===== config.mk =====
export PLATFORM = asap7
export DESIGN_NAME = hsi_mse_rt
export DESIGN_NICKNAME = d
export VERILOG_FILES = /design/src/rtl/hsi_mse_rt.sv
export SDC_FILE = /design/constraint.sdc
export NUM_CORES = 2
export LEC_CHECK = 0
export BUFFER_PORTS_ARGS = -buffer_cell BUFx2_ASAP7_75t_R
export CAP_MARGIN = 25
export CORE_ASPECT_RATIO = 0.9
export CORE_MARGIN = 1.2
export CORE_UTILIZATION = 45
export CORNER = BC
export CTS_CLUSTER_SIZE = 40
export DETAILED_ROUTE_END_ITERATION = 12
export PLACE_DENSITY = 0.61
export SETUP_SLACK_MARGIN = 10.0
export SYNTH_ARGS = -nofsm -noshare
export SYNTH_HDL_FRONTEND = slang
export SYNTH_SLANG_ARGS = --single-unit

===== constraint.sdc =====
# times in ps, capacitances in fF
create_clock -name clk -period 1970 [get_ports clk]
set_clock_uncertainty 5 [all_clocks]
set_input_delay 98.5 -clock clk [delete_from_list [all_inputs] [get_ports clk]]
set_output_delay 98.5 -clock clk [all_outputs]
set_load 5 [all_outputs]

===== src/rtl/hsi_mse_rt.sv =====
// hsi_mse_rt: streaming sum-of-squared-differences engine for two packed
// hyperspectral vectors, followed by a sequential divide by the band count.
// Optional best-match tracking is compiled in with `define HM_MIN_TRACK_EN.
//
//   state   | meaning
//   --------+---------------------------------------------------------
//   S_IDLE  | waiting for a start word; non-start words are dropped
//   S_ACC   | accepting the remaining words of the current vector
//   S_DRAIN | three cycles letting the datapath pipeline empty
//   S_DIV   | restoring divide SSE / bands, one quotient bit per cycle
//   S_OUT   | result presented, waiting for mse_ready
`timescale 1ns/1ps

module hsi_mse_rt #(
    parameter int WORD_WIDTH     = 32,
    parameter int DATA_WIDTH     = 16,
    parameter int DATA_WIDTH_MUL = 32,
    parameter int DATA_WIDTH_ACC = 48,
    parameter int HSI_BANDS      = 128,
    localparam int DATA_PER_WORD = WORD_WIDTH / DATA_WIDTH,
    localparam int BANDS_WIDTH   = $clog2(HSI_BANDS + 1)
) (
    input  logic                   clk,
    input  logic                   rst_n,
    input  logic [BANDS_WIDTH-1:0] cfg_bands,
    input  logic                   start_vctr,
    input  logic [WORD_WIDTH-1:0]  element_a,
    input  logic [WORD_WIDTH-1:0]  element_b,
    input  logic                   element_valid,
    output logic                   element_ready,
    output logic [WORD_WIDTH-1:0]  mse,
    output logic                   mse_valid,
    input  logic                   mse_ready,
    output logic                   error
`ifdef HM_MIN_TRACK_EN
    ,
    input  logic                   min_clear,
    output logic [WORD_WIDTH-1:0]  min_mse,
    output logic [15:0]            min_idx,
    output logic                   min_valid
`endif
);

    localparam int CNT_W  = $clog2(DATA_WIDTH_ACC + 1);
    localparam int LANE_W = $clog2(DATA_PER_WORD + 1);

    typedef enum logic [2:0] {S_IDLE, S_ACC, S_DRAIN, S_DIV, S_OUT} state_t;

    state_t                    state_q, state_d;
    logic [BANDS_WIDTH-1:0]    bands_q, bands_d;
    logic [BANDS_WIDTH-1:0]    words_left_q, words_left_d;
    logic [LANE_W-1:0]         lanes_last_q, lanes_last_d;
    logic [CNT_W-1:0]          cnt_q, cnt_d;
    logic [DATA_WIDTH_ACC-1:0] dq_q, dq_d;
    logic [BANDS_WIDTH-1:0]    rem_q, rem_d;
    logic [WORD_WIDTH-1:0]     mse_q, mse_d;
    logic                      err_q, err_d;

    logic [DATA_WIDTH-1:0]     s1_diff_q [DATA_PER_WORD];
    logic                      s1_vld_q;
    logic [DATA_WIDTH_MUL-1:0] s2_sq_q [DATA_PER_WORD];
    logic                      s2_vld_q;
    logic [DATA_WIDTH_ACC-1:0] acc_q;

    logic                      xfer;
    logic                      take;
    logic                      flush;
    logic [LANE_W-1:0]         lane_lim;
    logic                      cfg_ok;
    logic [BANDS_WIDTH-1:0]    cfg_words;
    logic [LANE_W-1:0]         cfg_lanes_last;
    logic [BANDS_WIDTH:0]      rem_shift;
    logic                      rem_ge;
    logic [DATA_WIDTH-1:0]     diff_d [DATA_PER_WORD];
    logic [DATA_WIDTH_ACC-1:0] lane_sum;

    assign element_ready = rst_n && (state_q == S_IDLE || state_q == S_ACC);
    assign xfer          = element_valid && element_ready;
    assign mse_valid     = (state_q == S_OUT);
    assign mse           = mse_q;
    assign error         = err_q;

    // Decode the band count offered with a start word.
    always_comb begin
        cfg_ok         = (cfg_bands != '0) && (int'(cfg_bands) <= HSI_BANDS);
        cfg_words      = BANDS_WIDTH'((int'(cfg_bands) + DATA_PER_WORD - 1) / DATA_PER_WORD);
        cfg_lanes_last = LANE_W'(int'(cfg_bands) - (int'(cfg_words) - 1) * DATA_PER_WORD);
        rem_shift      = {rem_q, dq_q[DATA_WIDTH_ACC-1]};
        rem_ge         = (rem_shift >= {1'b0, bands_q});
    end

    // Sequencing: word acceptance, drain timer, divider steps, result hold.
    always_comb begin
        state_d      = state_q;
        bands_d      = bands_q;
        words_left_d = words_left_q;
        lanes_last_d = lanes_last_q;
        cnt_d        = cnt_q;
        dq_d         = dq_q;
        rem_d        = rem_q;
        mse_d        = mse_q;
        err_d        = 1'b0;
        take         = 1'b0;
        flush        = 1'b0;
        lane_lim     = LANE_W'(DATA_PER_WORD);
        case (state_q)
            S_IDLE, S_ACC: begin
                if (xfer) begin
                    if (start_vctr) begin
                        // A start word always begins from a clean accumulator;
                        // inside ACC it also signals an aborted vector.
                        flush = 1'b1;
                        if (state_q == S_ACC) err_d = 1'b1;
                        if (cfg_ok) begin
                            take         = 1'b1;
                            bands_d      = cfg_bands;
                            lanes_last_d = cfg_lanes_last;
                            words_left_d = cfg_words - 1'b1;
                            if (cfg_words == BANDS_WIDTH'(1)) begin
                                lane_lim = cfg_lanes_last;
                                cnt_d    = CNT_W'(2);
                                state_d  = S_DRAIN;
                            end else begin
                                state_d  = S_ACC;
                            end
                        end else begin
                            err_d   = 1'b1;
                            state_d = S_IDLE;
                        end
                    end else if (state_q == S_ACC) begin
                        take         = 1'b1;
                        words_left_d = words_left_q - 1'b1;
                        if (words_left_q == BANDS_WIDTH'(1)) begin
                            lane_lim = lanes_last_q;
                            cnt_d    = CNT_W'(2);
                            state_d  = S_DRAIN;
                        end
                    end
                end
            end
            S_DRAIN: begin
                if (cnt_q == '0) begin
                    dq_d    = acc_q;
                    rem_d   = '0;
                    cnt_d   = CNT_W'(DATA_WIDTH_ACC);
                    state_d = S_DIV;
                end else begin
                    cnt_d = cnt_q - 1'b1;
                end
            end
            S_DIV: begin
                if (cnt_q == '0) begin
                    // Quotient is complete; clamp anything wider than the output.
                    mse_d   = ((dq_q >> WORD_WIDTH) != '0) ? '1 : WORD_WIDTH'(dq_q);
                    state_d = S_OUT;
                end else begin
                    rem_d = rem_ge ? BANDS_WIDTH'(rem_shift - {1'b0, bands_q})
                                   : rem_shift[BANDS_WIDTH-1:0];
                    dq_d  = {dq_q[DATA_WIDTH_ACC-2:0], rem_ge};
                    cnt_d = cnt_q - 1'b1;
                end
            end
            S_OUT: begin
                if (mse_ready) state_d = S_IDLE;
            end
            default: state_d = S_IDLE;
        endcase
    end

    // Control and divider registers.
    always_ff @(posedge clk or negedge rst_n) begin
        if (!rst_n) begin
            state_q      <= S_IDLE;
            bands_q      <= '0;
            words_left_q <= '0;
            lanes_last_q <= '0;
            cnt_q        <= '0;
            dq_q         <= '0;
            rem_q        <= '0;
            mse_q        <= '0;
            err_q        <= 1'b0;
        end else begin
            state_q      <= state_d;
            bands_q      <= bands_d;
            words_left_q <= words_left_d;
            lanes_last_q <= lanes_last_d;
            cnt_q        <= cnt_d;
            dq_q         <= dq_d;
            rem_q        <= rem_d;
            mse_q        <= mse_d;
            err_q        <= err_d;
        end
    end

    // Per-lane absolute difference with lanes past the band count zeroed,
    // plus the lane sum feeding the accumulator.
    always_comb begin
        lane_sum = '0;
        for (int l = 0; l < DATA_PER_WORD; l++) begin
            logic [DATA_WIDTH-1:0] a_l, b_l;
            a_l       = element_a[l*DATA_WIDTH +: DATA_WIDTH];
            b_l       = element_b[l*DATA_WIDTH +: DATA_WIDTH];
            diff_d[l] = (a_l >= b_l) ? (a_l - b_l) : (b_l - a_l);
            if (LANE_W'(l) >= lane_lim) diff_d[l] = '0;
            lane_sum  = lane_sum + DATA_WIDTH_ACC'(s2_sq_q[l]);
        end
    end

    // Three-stage datapath: |a-b|, square, accumulate.
    always_ff @(posedge clk or negedge rst_n) begin
        if (!rst_n) begin
            s1_vld_q <= 1'b0;
            s2_vld_q <= 1'b0;
            acc_q    <= '0;
            for (int l = 0; l < DATA_PER_WORD; l++) begin
                s1_diff_q[l] <= '0;
                s2_sq_q[l]   <= '0;
            end
        end else begin
            s1_vld_q <= take;
            s2_vld_q <= s1_vld_q && !flush;
            for (int l = 0; l < DATA_PER_WORD; l++) begin
                s1_diff_q[l] <= diff_d[l];
                s2_sq_q[l]   <= DATA_WIDTH_MUL'(s1_diff_q[l]) * DATA_WIDTH_MUL'(s1_diff_q[l]);
            end
            if (flush)         acc_q <= '0;
            else if (s2_vld_q) acc_q <= acc_q + lane_sum;
        end
    end

`ifdef HM_MIN_TRACK_EN
    logic [15:0]           vec_idx_q;
    logic [WORD_WIDTH-1:0] min_mse_q;
    logic [15:0]           min_idx_q;
    logic                  min_valid_q;
    logic                  res_hs;

    assign res_hs    = mse_valid && mse_ready;
    assign min_mse   = min_mse_q;
    assign min_idx   = min_idx_q;
    assign min_valid = min_valid_q;

    // Track the smallest result seen; strict compare keeps the earlier index on ties.
    always_ff @(posedge clk or negedge rst_n) begin
        if (!rst_n) begin
            vec_idx_q   <= '0;
            min_mse_q   <= '1;
            min_idx_q   <= '0;
            min_valid_q <= 1'b0;
        end else if (min_clear) begin
            vec_idx_q   <= '0;
            min_mse_q   <= '1;
            min_idx_q   <= '0;
            min_valid_q <= 1'b0;
        end else if (res_hs) begin
            vec_idx_q <= vec_idx_q + 1'b1;
            if (!min_valid_q || mse_q < min_mse_q) begin
                min_mse_q   <= mse_q;
                min_idx_q   <= vec_idx_q;
                min_valid_q <= 1'b1;
            end
        end
    end
`endif

endmodule

=== Yosys cells after proc, flatten, opt, wreduce, memory -nomap -nowiden ===
Cells that the tools add are included.

* Input bits: 77
* Bits in registers: 262
* Output and inout port bits: 35
* Logic and storage cells: 132

* Bitwise gates (word level): 1
* Multiply operators: 2
* Equality and inequality tests: 16
* $add $sub $neg: 15
* Mux-type cells: 55
* Reduce and logical (&&, ||, !) cells: 21
* Magnitude comparators: 6

{| class="wikitable"
|+ Operator list
! kind !! count
|-
| $mux 48 || 4
|-
| $pmux 48 s2 || 1
|-
| $mul 16x16->32 || 2
|-
| $mux 16 || 4
|-
| $sub 16x16->16 || 4
|-
| $add 48x33->48 || 1
|-
| $mux 6 || 8
|-
| $mux 8 || 6
|-
| $reduce_bool 48->1 || 1
|-
| $add 32x32->33 || 1
|-
| $ge 16x16->1 || 2
|-
| $mux 32 || 1
|-
| $mux 3 || 8
|-
| $pmux 6 s3 || 1
|-
| $eq 8x1->1 const B || 2
|-
| $mux 2 || 8
|-
| $pmux 8 s2 || 1
|-
| $sub 8x1->8 const B || 2
|-
| $mux 1 || 12
|-
| $ne 3x3->1 const B || 4
|-
| $pmux 3 s4 || 1
|-
| $sub 9x1->10 const B || 1
|-
| $add 8x2->9 const B || 1
|-
| $ge 9x8->1 || 1
|-
| 27 further kinds || 39
|}

=== Logic depth before layout (Yosys ltp) ===
* Word-level depth: 13
* Gate-level depth with buffers: 27
* Mapped depth without buffers: 25

=== Worst setup path after synthesis ===
OpenSTA, ideal clock, no wires.

* Path kind: register -> register
* Start: register s1_diff_q[4] (netlist name)
* End: register s2_sq_q[28] (netlist name)
* Arrival time: 684.9 ps
* Slack: 1,265.5 ps
* Clock period less this slack: 704.5 ps
* Path buffers: 2
* Stages on the path, launching flop included: 25
* Library setup time: 14.7 ps
* Required time: 1,950.3 ps
* Cells stage by stage: DFFASRHQNx1 BUFx2 BUFx2 OR2x2 FAx1 FAx1 INVx1 FAx1 INVx1 FAx1 INVx1 FAx1 INVx1 FAx1 OA211x2 INVx1 NAND2x1 AO221x1 AND2x2 OR4x1 AND5x1 OA21x2 OA21x2 MAJx2 XNOR2x2

* Longest elaborated chain between the ends: 1

{| class="wikitable"
|+ RTL lines
! item !! line !! source
|-
| start, declared || 59 || <nowiki>logic [DATA_WIDTH-1:0] s1_diff_q [DATA_PER_WORD];</nowiki>
|-
| start signal, assigned by index || 223 || <nowiki>s1_diff_q[l] <= diff_d[l];</nowiki>
|-
| $mul 16x16->32 || 224 || <nowiki>s2_sq_q[l] <= DATA_WIDTH_MUL'(s1_diff_q[l]) * DATA_WIDTH_MUL'(s1_diff_q[l]);</nowiki>
|-
| end signal, assigned by index || 224 ||
|-
| end, declared || 61 || <nowiki>logic [DATA_WIDTH_MUL-1:0] s2_sq_q [DATA_PER_WORD];</nowiki>
|}

Every way passes these cells.
A chain may end at the register's enable or synchronous reset.

=== Worst setup path after layout ===
Same ends and word-level chain as after synthesis.

==> results_dict.tcl <==
set metrics [dict create \
    worstSetupPathType "reg -> reg" \
    die_height_um 32.2 \
    setup_viol 0 \
    cts_made_buffers 18 \
    outcome "finished clean" \
    path_cells "OR2x2 -> FAx1 -> FAx1 -> XOR2x2 -> FAx1 -> INVx1 -> FAx1 -> INVx1 -> FAx1 -> AOI211x1 -> AO22x1 -> AOI21x1 -> AO221x1 -> AND2x2 -> OR4x1 -> AND5x1 -> OA21x2 -> OA21x2 -> MAJx2 -> XNOR2x2" \
    r2r_cells 20 \
    mappedNetlistArea_sq_um 444 \
    grt_pass1_vias 25900 \
    crit_path_frequent_cell "FAx1" \
    ys_seq_area_share_pct 22.1 \
    grt_pass1_wl_um 13100 \
    cp_max_fo 22 \
    critPathCaptureType "flop" \
    cts_hold_buf 0 \
    drt_pass1_iterations 6 \
    wl_per_cell_um 1.98 \
    fin_crit_ps 770 \
    tns_ps 0 \
    core_sq_um 973 \
    ios 112 \
    io_buffers 111 \
    max_freq_mhz 1300 \
    gp_congestion 0.576 \
    tritoncts "built" \
    drv_slew 0 \
    pre_cts_slack_ps 1201 \
    yosys_warnings 1 \
    synthCells 3537 \
    crit_path_start_kind "flop" \
    tightest_slew_ps 255 \
    final_cell_mix "INVx1, XNOR2x2, NOR2x1" \
    post-dp-hpwl_um 6570 \
    avgSynthCellArea_sq_um 0.126 \
    post_cts.repair.setup_buffers 0 \
    cp.required_ps 2019 \
    ctsResizeCount 0 \
    track_usage_pct 8.51 \
    reg2reg_from "s1_diff_q[4]" \
    hp-class "in -> async" \
    routed_wl_um 8030 \
    insertion_delay_ps 71 \
    timing.rr.end "s2_sq_q[28]" \
    post-route-period-util_pct 39.1 \
    start_util_pct 45.7 \
    diodes 0 \
    area_growth_pct 5.44 \
    ys_ff_latch 259 \
    drt-initial-drc-count 717 \
    final_common_cell "INVx1" \
    die_x_um 35.5 \
    finalHoldViolCount 0 \
    cap_violations 0 \
    antenna_left 0 \
    slowest_delay_ps 98 \
    cts_sinks 259 \
    synth_cell_types 44 \
    clk_path_buf_depth 3 \
    fin_nets 4124 \
    via_per_inst 6.96 \
    drcViolationCount 0 \
    placementRows 109 \
    die_area_sq_um 1140 \
    vias 28200 \
    dominantRegCellSynth "DFFASRHQNx1" \
    critPathSlowestCell "FAx1" \
    worstPathArrival_ps 818 \
    final.setup.worst_slack_ps 1200 \
    r2r_setup_slack_ps 1200 \
    async_flop_share_pct 100 \
    relSlewSlack_pct 20.2 \
    htree_levels 1 \
    grt_max_degree 105 \
    grt_remaining_overflow 0 \
    cts_root_buf "BUFx8" \
    clkTransAtPathRegs_ps 14 \
    drive_gt1_share_pct 34.7 \
    rsz0062_at_grt "no" \
]
-- cells by family after synthesis --
group | synth area share (%)
AND/OR/NAND/NOR | 19.5
buffers and inverters | 9.01
AO/OA/AOI/OAI | 14.6
adder cells (fa/ha/maj) | 18.6
XOR/XNOR | 16.2
flip-flops | 22.1
other | 0.00985
-- final cells by class --
class | instances | area, sq um
Clock buffer | 21 | 5.82
Clock inverter | 10 | 2.08
Fill cell | 5212 | 504
Inverter | 646 | 28.3
Multi-Input combinational cell | 2474 | 306
Sequential cell | 259 | 98.2
Tap cell | 273 | 7.96
Tie cell | 260 | 11.4
Timing Repair Buffer | 116 | 8.69
-- sequential cells by signal (all words and copies together) (netlist names) --
name	count
state_q	3
s2_vld_q	1
s1_vld_q	1
s1_diff_q	32
words_left_q	8
s2_sq_q	62
bands_q	8
cnt_q	6
rem_q	8
dq_q	48
mse	32
error	1
lanes_last_q	1
acc_q	48
-- synth_stat cells (all sizes together), types with 41 or more instances --
library cell	count	area share (%)
AND3	92	1.8
BUF	157	2.6
OR2	124	2.4
XOR2	124	4.5
AND2	182	3.6
NAND2	164	3.2
DFFASRHQN	259	22
AO21	173	3.4
OA21	122	2.8
FA	272	13
INV	646	6.4
MAJ	208	6.1
OAI21	41	1.1
OA211	51	1.3
XNOR2	324	12
OR3	65	1.3
AOI21	76	2.0
NOR2	294	5.8
-- routing by layer --
metal  wire, um  share of wire (%)  GRT usage (%)  up-vias
M7            0                  0              0        -
M6            0                  0              0        0
M5          114                1.4          0.863        0
M4          584                7.3           1.43       63
M3         3760                 47           16.3     1108
M2         3570                 44           23.1    16300
M1            -                  -              -    10700
-- critical path, delay by kind of cell (launching register included) --
kind / cells / cell delay (ps)
XOR/XNOR: 2 / 55
adder cells (fa/ha/maj): 6 / 310
AND/OR/NAND/NOR: 4 / 105
AO/OA/AOI/OAI: 6 / 141
flip-flops: 1 / 96
buffers and inverters: 2 / 29
-- worst max-delay path by stage --
stage,end,cells after the start,from,slack [ps]
2_1_floorplan,s2_sq_q[28],24,s1_diff_q[4],1265
3_3_place_gp,s2_sq_q[28],22,s1_diff_q[4],1207
3_5_place_dp,s2_sq_q[28],20,s1_diff_q[7],1201
4_1_cts,s2_sq_q[28],20,s1_diff_q[7],1196
5_1_grt,s2_sq_q[28],22,s1_diff_q[4],1166
6_report,s2_sq_q[28],20,s1_diff_q[4],1200
-- through the flow --
step                utilization [%]  hold WS (ps)  instance area [sq um]  std cells
CTS                            48.1          22.9                    468       4059
floorplan                         -          30.6                    455       3796
global route                   48.1          21.3                    468       4059
global placement               47.3          31.4                    460       4028
detailed placement             47.3          31.5                    460       4028
finish                         48.1          25.0                    468       4059
Power is left out: the tool's default activity adds up to more than one toggle a clock period on the data nets, which glitch-free logic cannot reach.
